<file path="src/rtl/mix_muldiv_if.sv">
// Start/done handshake bundle for mix_muldiv: operands in, rA:rX results out.
// Words are sign-magnitude, W+1 bits with the sign in bit W.
interface mix_muldiv_if #(
  parameter int BYTE_BITS = 6,
  parameter int BYTES     = 5
);
  localparam int W = BYTE_BITS * BYTES;

  logic         start;
  logic         op;
  logic [W:0]   a_in;
  logic [W:0]   x_in;
  logic [W:0]   v_in;
  logic         busy;
  logic         done;
  logic [W:0]   a_out;
  logic [W:0]   x_out;
  logic         overflow;

  modport master (
    output start, op, a_in, x_in, v_in,
    input  busy, done, a_out, x_out, overflow
  );

  modport slave (
    input  start, op, a_in, x_in, v_in,
    output busy, done, a_out, x_out, overflow
  );
endinterface

</file>
<file path="src/rtl/mix_muldiv.sv">
// Sequential sign-magnitude MUL/DIV for the MIX rA:rX pair, one bit per cycle.
// Define MIX_MULDIV_DIV_EN to build the DIV datapath; without it op=1 always reports overflow.
module mix_muldiv #(
  parameter int BYTE_BITS = 6,
  parameter int BYTES     = 5
) (
  input logic         clk,
  input logic         reset_n,
  mix_muldiv_if.slave bus
);
  localparam int W  = BYTE_BITS * BYTES;
  localparam int CW = $clog2(W + 1);
  localparam logic [CW-1:0] CNT_INIT = CW'(W);
  localparam logic [CW-1:0] CNT_ONE  = {{(CW-1){1'b0}}, 1'b1};

  typedef enum logic [1:0] {
    IDLE = 2'd0,
    RUN  = 2'd1,
    FIN  = 2'd2
  } state_t;

  state_t          state_r, state_s;
  logic [CW-1:0]   cnt_r, cnt_s;
  logic [W-1:0]    hi_r, hi_s;
  logic [W-1:0]    lo_r, lo_s;
  logic [W-1:0]    v_r;
  logic            op_r, sq_r, sa_r;

  logic [W:0]      sum_s;
  logic [W-1:0]    mul_hi_s, mul_lo_s;
  logic [W-1:0]    step_hi_s, step_lo_s;
  logic            ovf_s;
  logic            accept_s;
  logic            load_s;
  logic [W:0]      a_load_s, x_load_s;
  logic            ovf_load_s;

  logic            busy_r, done_r, ovf_r;
  logic [W:0]      a_out_r, x_out_r;

`ifdef MIX_MULDIV_DIV_EN
  logic [W:0]      shl_s;
  logic [W-1:0]    rem_s;
  logic            qbit_s;

  // |rA| >= |V| (V = 0 included) means the quotient cannot fit in one word.
  assign ovf_s = bus.op & (bus.a_in[W-1:0] >= bus.v_in[W-1:0]);
`else
  assign ovf_s = bus.op;
`endif

  // One radix-2 iteration: shift-add for MUL, restore-or-subtract for DIV.
  always_comb begin
    sum_s     = {1'b0, hi_r} + (lo_r[0] ? {1'b0, v_r} : {(W+1){1'b0}});
    mul_hi_s  = sum_s[W:1];
    mul_lo_s  = {sum_s[0], lo_r[W-1:1]};
    step_hi_s = mul_hi_s;
    step_lo_s = mul_lo_s;
`ifdef MIX_MULDIV_DIV_EN
    // Remainder stays below |V|, so the W-bit difference is exact.
    shl_s = {hi_r, lo_r[W-1]};
    if (shl_s >= {1'b0, v_r}) begin
      rem_s  = shl_s[W-1:0] - v_r;
      qbit_s = 1'b1;
    end else begin
      rem_s  = shl_s[W-1:0];
      qbit_s = 1'b0;
    end
    if (op_r) begin
      step_hi_s = rem_s;
      step_lo_s = {lo_r[W-2:0], qbit_s};
    end else begin
      step_hi_s = mul_hi_s;
      step_lo_s = mul_lo_s;
    end
`endif
  end

  // Next-state, iteration counter and result-load decode.
  always_comb begin
    state_s    = state_r;
    cnt_s      = cnt_r;
    hi_s       = hi_r;
    lo_s       = lo_r;
    accept_s   = 1'b0;
    load_s     = 1'b0;
    a_load_s   = a_out_r;
    x_load_s   = x_out_r;
    ovf_load_s = ovf_r;
    case (state_r)
      IDLE: begin
        if (bus.start) begin
          accept_s = 1'b1;
          if (ovf_s) begin
            state_s    = FIN;
            load_s     = 1'b1;
            a_load_s   = bus.a_in;
            x_load_s   = bus.x_in;
            ovf_load_s = 1'b1;
          end else begin
            state_s = RUN;
            cnt_s   = CNT_INIT;
            hi_s    = bus.op ? bus.a_in[W-1:0] : {W{1'b0}};
            lo_s    = bus.op ? bus.x_in[W-1:0] : bus.a_in[W-1:0];
          end
        end else begin
          state_s = IDLE;
        end
      end
      RUN: begin
        hi_s  = step_hi_s;
        lo_s  = step_lo_s;
        cnt_s = cnt_r - CNT_ONE;
        if (cnt_r == CNT_ONE) begin
          state_s    = FIN;
          load_s     = 1'b1;
          ovf_load_s = 1'b0;
          // DIV leaves the quotient in lo and the remainder in hi.
          a_load_s   = op_r ? {sq_r, step_lo_s} : {sq_r, step_hi_s};
          x_load_s   = op_r ? {sa_r, step_hi_s} : {sq_r, step_lo_s};
        end else begin
          state_s = RUN;
        end
      end
      FIN: begin
        state_s = IDLE;
      end
      default: begin
        state_s = IDLE;
        cnt_s   = {CW{1'b0}};
      end
    endcase
  end

  // FSM state, datapath and captured operand registers.
  always_ff @(posedge clk or negedge reset_n) begin
    if (!reset_n) begin
      state_r <= IDLE;
      cnt_r   <= {CW{1'b0}};
      hi_r    <= {W{1'b0}};
      lo_r    <= {W{1'b0}};
      v_r     <= {W{1'b0}};
      op_r    <= 1'b0;
      sq_r    <= 1'b0;
      sa_r    <= 1'b0;
    end else begin
      state_r <= state_s;
      cnt_r   <= cnt_s;
      hi_r    <= hi_s;
      lo_r    <= lo_s;
      if (accept_s) begin
        v_r  <= bus.v_in[W-1:0];
        op_r <= bus.op;
        sq_r <= bus.a_in[W] ^ bus.v_in[W];
        sa_r <= bus.a_in[W];
      end
    end
  end

  // Registered handshake and result outputs; results hold until the next FIN.
  always_ff @(posedge clk or negedge reset_n) begin
    if (!reset_n) begin
      busy_r  <= 1'b0;
      done_r  <= 1'b0;
      ovf_r   <= 1'b0;
      a_out_r <= {(W+1){1'b0}};
      x_out_r <= {(W+1){1'b0}};
    end else begin
      busy_r <= (state_s != IDLE);
      done_r <= (state_s == FIN);
      if (load_s) begin
        a_out_r <= a_load_s;
        x_out_r <= x_load_s;
        ovf_r   <= ovf_load_s;
      end
    end
  end

  assign bus.busy     = busy_r;
  assign bus.done     = done_r;
  assign bus.overflow = ovf_r;
  assign bus.a_out    = a_out_r;
  assign bus.x_out    = x_out_r;
endmodule

</file>
<file path="src/flat_wrapper.sv">
// flat-port wrapper written by rule: the top's interface ports become plain ports
module mix_muldiv_flat 
#(
  parameter int BYTE_BITS = 6,
  parameter int BYTES     = 5
)
  (clk, reset_n, bus_start, bus_op, bus_a_in, bus_x_in, bus_v_in, bus_busy, bus_done, bus_a_out, bus_x_out, bus_overflow);
  mix_muldiv_if #(.BYTE_BITS(BYTE_BITS), .BYTES(BYTES)) bus_i ();
  input logic clk;
  input logic reset_n;
  input wire logic [$bits(bus_i.start)-1:0] bus_start;
  input wire logic [$bits(bus_i.op)-1:0] bus_op;
  input wire logic [$bits(bus_i.a_in)-1:0] bus_a_in;
  input wire logic [$bits(bus_i.x_in)-1:0] bus_x_in;
  input wire logic [$bits(bus_i.v_in)-1:0] bus_v_in;
  output wire logic [$bits(bus_i.busy)-1:0] bus_busy;
  output wire logic [$bits(bus_i.done)-1:0] bus_done;
  output wire logic [$bits(bus_i.a_out)-1:0] bus_a_out;
  output wire logic [$bits(bus_i.x_out)-1:0] bus_x_out;
  output wire logic [$bits(bus_i.overflow)-1:0] bus_overflow;
  assign bus_i.start = bus_start;
  assign bus_i.op = bus_op;
  assign bus_i.a_in = bus_a_in;
  assign bus_i.x_in = bus_x_in;
  assign bus_i.v_in = bus_v_in;
  assign bus_busy = bus_i.busy;
  assign bus_done = bus_i.done;
  assign bus_a_out = bus_i.a_out;
  assign bus_x_out = bus_i.x_out;
  assign bus_overflow = bus_i.overflow;
  mix_muldiv #(.BYTE_BITS(BYTE_BITS), .BYTES(BYTES)) u_core (.clk(clk), .reset_n(reset_n), .bus(bus_i));
endmodule
</file>
<file path="config.mk">
export PLATFORM = asap7
export DESIGN_NAME = mix_muldiv_flat
export DESIGN_NICKNAME = d
export VERILOG_FILES = /design/src/rtl/mix_muldiv_if.sv /design/src/rtl/mix_muldiv.sv /design/src/flat_wrapper.sv
export SDC_FILE = /design/constraint.sdc
export NUM_CORES = 1
export LEC_CHECK = 0
export BUFFER_PORTS_ARGS = -buffer_cell BUFx2_ASAP7_75t_R
export CORE_ASPECT_RATIO = 0.6
export CORE_UTILIZATION = 41
export CORNER = BC
export DETAILED_ROUTE_END_ITERATION = 16
export GPL_ROUTABILITY_DRIVEN = 0
export SLEW_MARGIN = 20
export SYNTH_ARGS = -nofsm -noshare
export SYNTH_HDL_FRONTEND = slang
export SYNTH_SLANG_ARGS = --single-unit
</file>
<file path="constraint.sdc">
# times in ps, capacitances in fF
create_clock -name clk -period 470 [get_ports clk]
set_input_delay 94 -clock clk [delete_from_list [all_inputs] [get_ports clk]]
set_output_delay 94 -clock clk [all_outputs]
set_load 0.5 [all_outputs]
</file>
======== Yosys cells after proc, flatten, opt, wreduce, memory -nomap -nowiden ========
Index checks and enable logic that the tools add are counted.
storage, ports and cells
  bits of input ports ..................... 97
  output and inout bits ................... 65
  register bits ........................... 165
operators by class
  bitwise gates (word level) .............. 2
  $add $sub $neg .......................... 2
  reduce and logical (&&, ||, !) cells .... 6
  mux-type cells .......................... 34
  equal/unequal tests ..................... 8
operators with widths
  cell                 count
  $mux 31              7
  $mux 30              6
  $pmux 31 s2          2
  $pmux 30 s2          2
  $add 30x31->31       1
  $pmux 5 s3           1
  $mux 5               2
  $mux 1               8
  $mux 2               3
  $ne 2x2->1 const B   3
  $reduce_and 3->1     2
  $eq 5x1->1 const B   1
  $reduce_and 5->1     1
  $sub 5x1->5 const B  1
  $eq 2x2->1 const B   2
  $pmux 1 s2           2
  $pmux 2 s2           1
  $reduce_bool 2->1    2
  $eq 2x1->1 const B   1
  $logic_not 2->1      1
  $ne 2x1->1 const B   1
  $not 1->1            1
  $xor 1x1->1          1

======== Longest topological paths before layout ========
Gate-level depths: netlist of the first run.
  depth in word-level cells ............... 5
  depth in mapped cells ................... 19
  mapped depth without buffers ............ 12

======== Worst setup path before layout of the first run ========
No wires, ideal clock.
  kind .................................... reg-to-reg
  from .................................... reg u_core.lo_r[0]
  to ...................................... reg u_core.a_out_r[27], in the netlist u_core.bus.a_out[27]
  data arrival time ....................... 428.3 ps
  library setup time ...................... 14.8 ps
  slack ................................... 27.0 ps
  buffers on the path ..................... 7
  stages on the path, launching flop included .. 20
  path through ............................ DFFASRHQNx1 -> BUFx6f -> BUFx4f -> BUFx4f -> BUFx6f -> BUFx3 -> BUFx4f -> BUFx3 -> OR2x2 -> FAx1 -> INVx1 -> OR4x1 -> OA21x2 -> AO32x1 -> AO221x1 -> AO221x1 -> OA21x2 -> XNOR2x1 -> OAI21x1 -> OA211x2
on the way
  word-level cells in the longest chain between the ends .. 5
RTL lines
  what                      line               text
  start: declaration        mix_muldiv.sv:25   logic [W-1:0] lo_r, lo_s;
  start signal: assignment  mix_muldiv.sv:141  lo_r <= {W{1'b0}};
  start signal: assignment  mix_muldiv.sv:150  lo_r <= lo_s;
  $mux 30                   mix_muldiv.sv:54   sum_s = {1'b0, hi_r} + (lo_r[0] ? {1'b0, v_r} : {(W+1){1'b0}});
  $add 30x31->31            mix_muldiv.sv:54
  $mux 30                   mix_muldiv.sv:119  a_load_s = op_r ? {sq_r, step_lo_s} : {sq_r, step_hi_s};
  $mux 31                   mix_muldiv.sv:114  if (cnt_r == CNT_ONE) begin
  $pmux 31 s2               mix_muldiv.sv:90   case (state_r)
  end signal: assignment    mix_muldiv.sv:166  a_out_r <= {(W+1){1'b0}};
  end signal: assignment    mix_muldiv.sv:172  a_out_r <= a_load_s;
  end: declaration          mix_muldiv.sv:39   logic [W:0] a_out_r, x_out_r;
No other way between the ends. The select of a mux whose other input is x is not followed.
A chain may end at the register's enable or synchronous reset.

======== Final worst setup path of the first run ========
  from .................................... reg u_core.lo_r[0]
  to ...................................... reg u_core.a_out_r[29], in the netlist u_core.bus.a_out[29]
Same word-level chain as after synthesis.

==> flow_summary_export.csv, run 1 <==
group,metric,value,unit
sta,finalHoldViolCount,0,
sta,finalClockSkew,8.59,ps
hold_path,hold_path_class,"reg2reg",
global_routing,grt_max_degree,77,
floorplan,start_util,41.9,%
pwr,total_power,4.46,mW
clock_tree,cts_hold_repair.buffers,0,
floorplan,rows,58,
logic_synthesis,synth_area,174,um2
logic_synthesis,yosysUniqueCellTypes,43,
pwr,peakVddDrop,7410,uV
sta,fin_crit,375,ps
cells_and_area,diodes,0,
sta,fin_tns_setup,0,ps
clock_tree,clk_pin_slew_worst_paths,11,ps
placed_design,postPlaceCellArea,189,um2
route,vias,13700,
cells_and_area,nNetsFinal,1630,
placed_design,portBuffers,161,
cells_and_area,final_cell_area,197,um2
global_routing,grt_pass1_vias,11800,
cells_and_area,fillCellCount,2223,
route,finalWirelength,4460,um
critical_path,cp-end-kind,"flop",
logic_synthesis,netlist_instances,1294,
floorplan,die_h,17.9,um
clock_tree,clk_latency,64,ps
route,route.detailed.drc,0,
clock_tree,cts_buffer_depth,2,
cells_and_area,synthToLayoutAreaGrowth,13.1,%
logic_synthesis,ys_async_sr_fraction,100,%
flow_run,drv_cap,0,
sta,worst_pin_slew,177,ps
pwr,power.density,22700,nW/um2
clock_tree,htree_levels,4,
floorplan,core-area,415,um2
floorplan,io_pins,162,
logic_synthesis,ys_ff_latch,164,
route,dr.pass1.iters,4,
run_status,run_status,"finished clean",
cells_and_area,drive_above_1_share,33.2,%
placed_design,place_ws,106,ps
logic_synthesis,synth_flop_cell,"DFFASRHQNx1",
sta,holdWs,39.3,ps
sta,timing.final.crit_share,79.8,%
route,ant_nets,0,
critical_path,worstPathArrival,419,ps
clock_tree,cts_sinks,164,
critical_path,critPathKind,"reg2reg",
critical_path,critPathLaunchType,"flop",
sta,fmax,2.67,GHz
logic_synthesis,avgSynthCellArea,0.134,um2
clock_tree,cts_buffers,17,
critical_path,required,514,ps
sta,report.final.slew_viol_count,0,
critical_path,cp_max_fo,70,
global_routing,grt_usage,10.3,%
route,routedWlPerCell,2.64,um
floorplan,die-width,28.6,um
placed_design,dpl.hpwl,3180,um
logic_synthesis,yosysWarnings,1,
critical_path,critical_path.startpoint,"u_core.lo_r[0]",
critical_path,reg2reg_from,"u_core.lo_r[0]",
sta,rsz0062_at_grt,"false",
global_routing,grt_pass1_wl,6680,um
hold_path,hp-start,"u_core.bus.a_out[11]",
floorplan,dieArea,513,um2
sta,relSlewSlack,44.8,%
logic_synthesis,seq_area_frac_synth,35.8,%
logic_synthesis,synthTopCellsByArea,"DFFASRHQNx1, XNOR2x2, AO21x1, BUFx2, NOR2x1",
logic_synthesis,yosys.area.top_type_share,35.8,%
global_routing,grt_overflow,0,
clock_tree,cts-root-buf,"BUFx8",
clock_tree,cts_setup_buffers,0,
sta,final-setup-viol-count,0,
clock_tree,cts_tree,"done",
route,drt-vias-per-instance,8.08,
route,drt_iter0_drc,353,
clock_tree,cts_resized,0,
logic_synthesis,synth.largest_area_cell,"DFFASRHQNx1",
pwr,leakagePower,104,nW
sta,setup_ws,95.1,ps
[power by group]
part           switching [mW]  internal [mW]
logic                    1.19           1.31
registers               0.412          0.896
clock network           0.260          0.393
[Yosys cell counts, types with 28 or more instances]
cell type	count
NAND2x1	64
AO221x1	31
MAJx2	28
AOI21x1	54
AO21x1	119
OR3x1	46
XNOR2x2	72
INVx1	135
DFFASRHQNx1	164
NOR2x1	85
OA21x2	51
BUFx2	102
OAI22x1	34
OA211x2	58
OR2x2	54
AND3x1	31
[cell usage in the layout, fill, tap and decap left out, types with 4 or more instances in the layout]
master	n
DFFASRHQNx1	164
TIEHIx1	164
BUFx2	160
INVx1	135
AO21x1	119
NOR2x1	85
XNOR2x2	72
NAND2x1	63
OA211x2	58
OR2x2	54
AOI21x1	54
OA21x2	51
OR3x1	46
OAI22x1	34
AO221x1	31
AND3x1	29
MAJx2	28
OR4x1	27
AO32x1	24
OAI21x1	24
BUFx16f	16
AND2x2	14
BUFx3	14
OR5x1	12
XNOR2x1	8
AND4x1	6
OA22x2	5
INVx4	5
OA31x2	4
BUFx6f	4
[critical path, stage by stage (launching register included)]
cell	delay, ps
DFFASRHQNx1	55
BUFx6f	30
OR5x1	52
AO33x2	33
OA211x2	28
AO31x2	15
AO21x1	19
OA22x2	25
OAI22x1	18
AO221x1	26
AO21x2	12
[kinds of logic (layout without fill, tap and decap cells)]
| group | count (synthesis) | in the layout | share of synthesized area (%) |
|---|---|---|---|
| XOR/XNOR | 82 | 82 | 7.63 |
| AO/OA/AOI/OAI | 419 | 419 | 27.6 |
| flip-flops | 164 | 164 | 35.8 |
| AND/OR/NAND/NOR | 341 | 341 | 17.7 |
| adder cells (fa/ha/maj) | 29 | 29 | 2.23 |
| other | 1 | 164 | 0.0252 |
| buffers and inverters | 258 | 346 | 9.07 |
[per-stage QoR]
step,std cells,utilization (%)
after CTS,1691,47.3
after global routing,1691,47.3
after global placement,1659,45.5
after floorplan,1457,-
final,1691,47.3
after detailed placement,1659,45.5
[flip-flops by register name, indices dropped and copies added (netlist names)]
signal and cells:
u_core.hi_r 30, u_core.bus.done 1, u_core.sa_r 1, u_core.lo_r 30, u_core.sq_r 1, u_core.state_r 1
u_core.bus.a_out 31, u_core.bus.busy 1, u_core.op_r 1, u_core.bus.x_out 31, u_core.bus.overflow 1, u_core.cnt_r 5
u_core.v_r 30
[per-layer routing]
layer	routed length, um	global-route usage, %
M4	484	2.61
M6	0	0
M7	9	0.177
M5	140	2.57
M2	1800	26.2
M3	2030	19.2
[worst paths after layout]
path / to / slack, ps / cells after the start
hold / removal: u_core.bus.a_out[11] / 39 / 1
min in group asynchronous: u_core.bus.a_out[22] / 43 / 1
max in group asynchronous: u_core.v_r[1] / 320 / 2
setup reg to reg: u_core.bus.a_out[29] / 95 / 10
setup / recovery: u_core.bus.a_out[29] / 95 / 10
hold reg to reg: u_core.bus.a_out[11] / 39 / 1
[cell type report]
class | count | area, um2 | share of cell area, %
clock inverters | 11 | 1.49 | 0.756
tie cells | 164 | 7.17 | 3.65
inverters | 136 | 5.96 | 3.03
well taps | 146 | 4.26 | 2.17
multi-input cells | 871 | 95.9 | 48.8
flip-flops and latches | 164 | 62.2 | 31.6
repair buffers | 178 | 13.5 | 6.85
clock buffers | 21 | 6.18 | 3.14
Note: power is estimated with default switching activity, not from simulation.
==> run 2, diff against run 1 <==
clock period = 390 ps   (was 470 ps; I/O delays follow)
==> run 2 against run 1 <==
Against the previous run: register-to-register slack got worse by 91 ps; global-route usage about the same; final cell count increased by 0.35%; sequential power increased by 18%; critical endpoint unchanged; critical path depth increased by 1; power increased by 20%; combinational power increased by 22%.
==> flow_summary_export.csv, run 2 (synthesis gave the netlist of run 1 again) <==
group,metric,value,unit
clock_tree,cts_tree,"done",
route,drt_iter0_drc,415,
critical_path,cp.buffers_inverters,2,
route,routedWlPerCell,2.60,um
clock_tree,htree_levels,4,
global_routing,grt_usage,10.3,%
floorplan,die_h,17.9,um
global_routing,grt_max_degree,77,
critical_path,crit_top_cell,"BUFx6f",
pwr,leakagePower,104,nW
critical_path,cp_slowest_cell,"DFFASRHQNx1",
global_routing,grt_use_m3,18.9,%
pwr,p_comb_share,56.9,%
cells_and_area,diodes,0,
cells_and_area,synthToLayoutAreaGrowth,13.3,%
sta,fmax,2.59,GHz
critical_path,path_cells,"BUFx6f -> BUFx6f -> OR5x1 -> AO33x2 -> OA211x2 -> AO31x2 -> AO21x1 -> OA22x2 -> OAI22x1 -> AO221x1 -> AO21x2",
cells_and_area,drive_above_1_share,33.5,%
clock_tree,cts_buffers,17,
route,dr.pass1.iters,6,
pwr,switching_share,42.1,%
critical_path,critPathLaunchType,"flop",
global_routing,grt_pass1_wl,6670,um
clock_tree,clk_pin_slew_worst_paths,15,ps
pwr,total_power,5.35,mW
critical_path,critical_path.startpoint,"u_core.lo_r[0]",
pwr,sequentialPowerShare,29.0,%
sta,worst_pin_slew,151,ps
floorplan,core-area,415,um2
route,finalWirelength,4410,um
clock_tree,cts_buffer_depth,2,
sta,relSlewSlack,52.7,%
flow_run,drv_cap,0,
sta,rsz0062_at_grt,"false",
route,drt-vias-per-instance,8.00,
pwr,power.density,27200,nW/um2
sta,fin_crit,386,ps
floorplan,io_pins,162,
floorplan,start_util,41.9,%
critical_path,cp_max_fo,56,
run_status,run_status,"finished clean",
placed_design,postPlaceCellArea,190,um2
global_routing,use_m4,2.86,%
pwr,cellInternalPower,3.10,mW
cells_and_area,multiInputGateArea,95.9,um2
hold_path,hp-start,"bus_v_in[18]",
route,vias,13600,
pwr,peakVddDrop,9010,uV
critical_path,slowest_delay,48,ps
pwr,p_clk_share,14.1,%
placed_design,portBuffers,161,
cells_and_area,layout_common_cells,"DFFASRHQNx1, TIEHIx1, BUFx2",
route,route.detailed.drc,0,
placed_design,place_ws,32.1,ps
sta,setup_ws,4.40,ps
clock_tree,cts_hold_repair.buffers,0,
sta,report.final.slew_viol_count,0,
floorplan,dieArea,513,um2
cells_and_area,final_cell_area,197,um2
pwr,p_switching,2.25,mW
route,ant_nets,0,
critical_path,critPathKind,"reg2reg",
clock_tree,clk_latency,65,ps
floorplan,rows,58,
global_routing,grt_use_m2,26.2,%
cells_and_area,fillCellCount,2205,
sta,finalClockSkew,8.63,ps
critical_path,worstPathArrival,431,ps
cells_and_area,nNetsFinal,1636,
sta,holdWs,24.7,ps
critical_path,cp-end-kind,"flop",
floorplan,die-width,28.6,um
global_routing,busiest_layer,"M2",
sta,finalHoldViolCount,0,
clock_tree,cts-root-buf,"BUFx8",
clock_tree,cts_sinks,164,
placed_design,dpl.hpwl,3190,um
critical_path,reg2reg_from,"u_core.lo_r[0]",
cells_and_area,ff_latch_area,62.2,um2
critical_path,required,435,ps
hold_path,hold_path_class,"in2reg",
sta,timing.final.crit_share,98.9,%
global_routing,grt_overflow,0,
critical_path,cp_top_family,"compound AO/OA/AOI/OAI gates",
global_routing,grt_pass1_vias,11700,
sta,final-setup-viol-count,0,
## run 2: changes by cell type in the layout (fill, tap and decap cells not counted), sizes merged
cell  previous run  this run
INV            145       148
BUF            199       202
## run 2: stage by stage
stage / setup TNS [ps] / utilization [%] / cells
final: 0 / 47.4 / 1697
after CTS: 0 / 47.4 / 1697
after global routing: 0 / 47.4 / 1697
after detailed placement: 0 / 45.7 / 1665
after floorplan: -125 / - / 1457
after global placement: 0 / 45.7 / 1665
## run 2: area by class of cell
class                      instances  share of cell area [%]
multi-input combinational        871                    48.7
sequential                       164                    31.6
timing repair buffer             184                    7.17
tie                              164                    3.64
inverter                         136                    3.04
clock buffer                      18                    2.78
tap                              146                    2.16
clock inverter                    14                   0.948
## run 2: path summary, 6_finish.rpt
| path | end | slack (ps) | cells past startpoint |
|---|---|---|---|
| worst max-delay path | u_core.bus.a_out[29] | 4 | 11 |
| worst min-delay path | u_core.v_r[18] | 25 | 2 |
| worst max register to register | u_core.bus.a_out[29] | 4 | 11 |
| worst min register to register | u_core.bus.a_out[7] | 39 | 1 |
| max in group asynchronous | u_core.lo_r[11] | 269 | 2 |
| min in group asynchronous | u_core.bus.a_out[20] | 28 | 1 |
## run 2: what timing repair did
| item | 4_1_cts | 5_1_grt |
|---|---|---|
| resized for setup | 0 | 1 |
| endpoints found under the setup margin | 0 | 5 |
| setup buffers | 0 | 0 |
## run 2: per-layer routing
layer	part of all wire, %	routed length, um	up-vias
M7	0	0	-
M6	0	0	0
M5	3.1	138	0
M4	11	483	154
M3	46	2020	975
M2	40	1760	7639
M1	-	-	4806
## run 2: worst reg2reg max path, stage delays in order (launching register included)
cell and delay (ps):
DFFASRHQNx1 48, BUFx6f 26, BUFx6f 63, OR5x1 60, AO33x2 32, OA211x2 28
AO31x2 15, AO21x1 19, OA22x2 25, OAI22x1 16, AO221x1 27, AO21x2 12
## run 2: power by group through the flow
| stage | sequential (mW) | combinational (mW) | clock, mW |
|---|---|---|---|
| final | 1.55 | 3.05 | 0.752 |
| after global routing | 1.58 | 3.18 | 0.782 |
| after CTS | 1.55 | 3.04 | 0.760 |
| after detailed placement | 1.56 | 3.03 | 0 |
| after global placement | 1.56 | 3.02 | 0 |
| after floorplan | 1.30 | 2.94 | 0 |
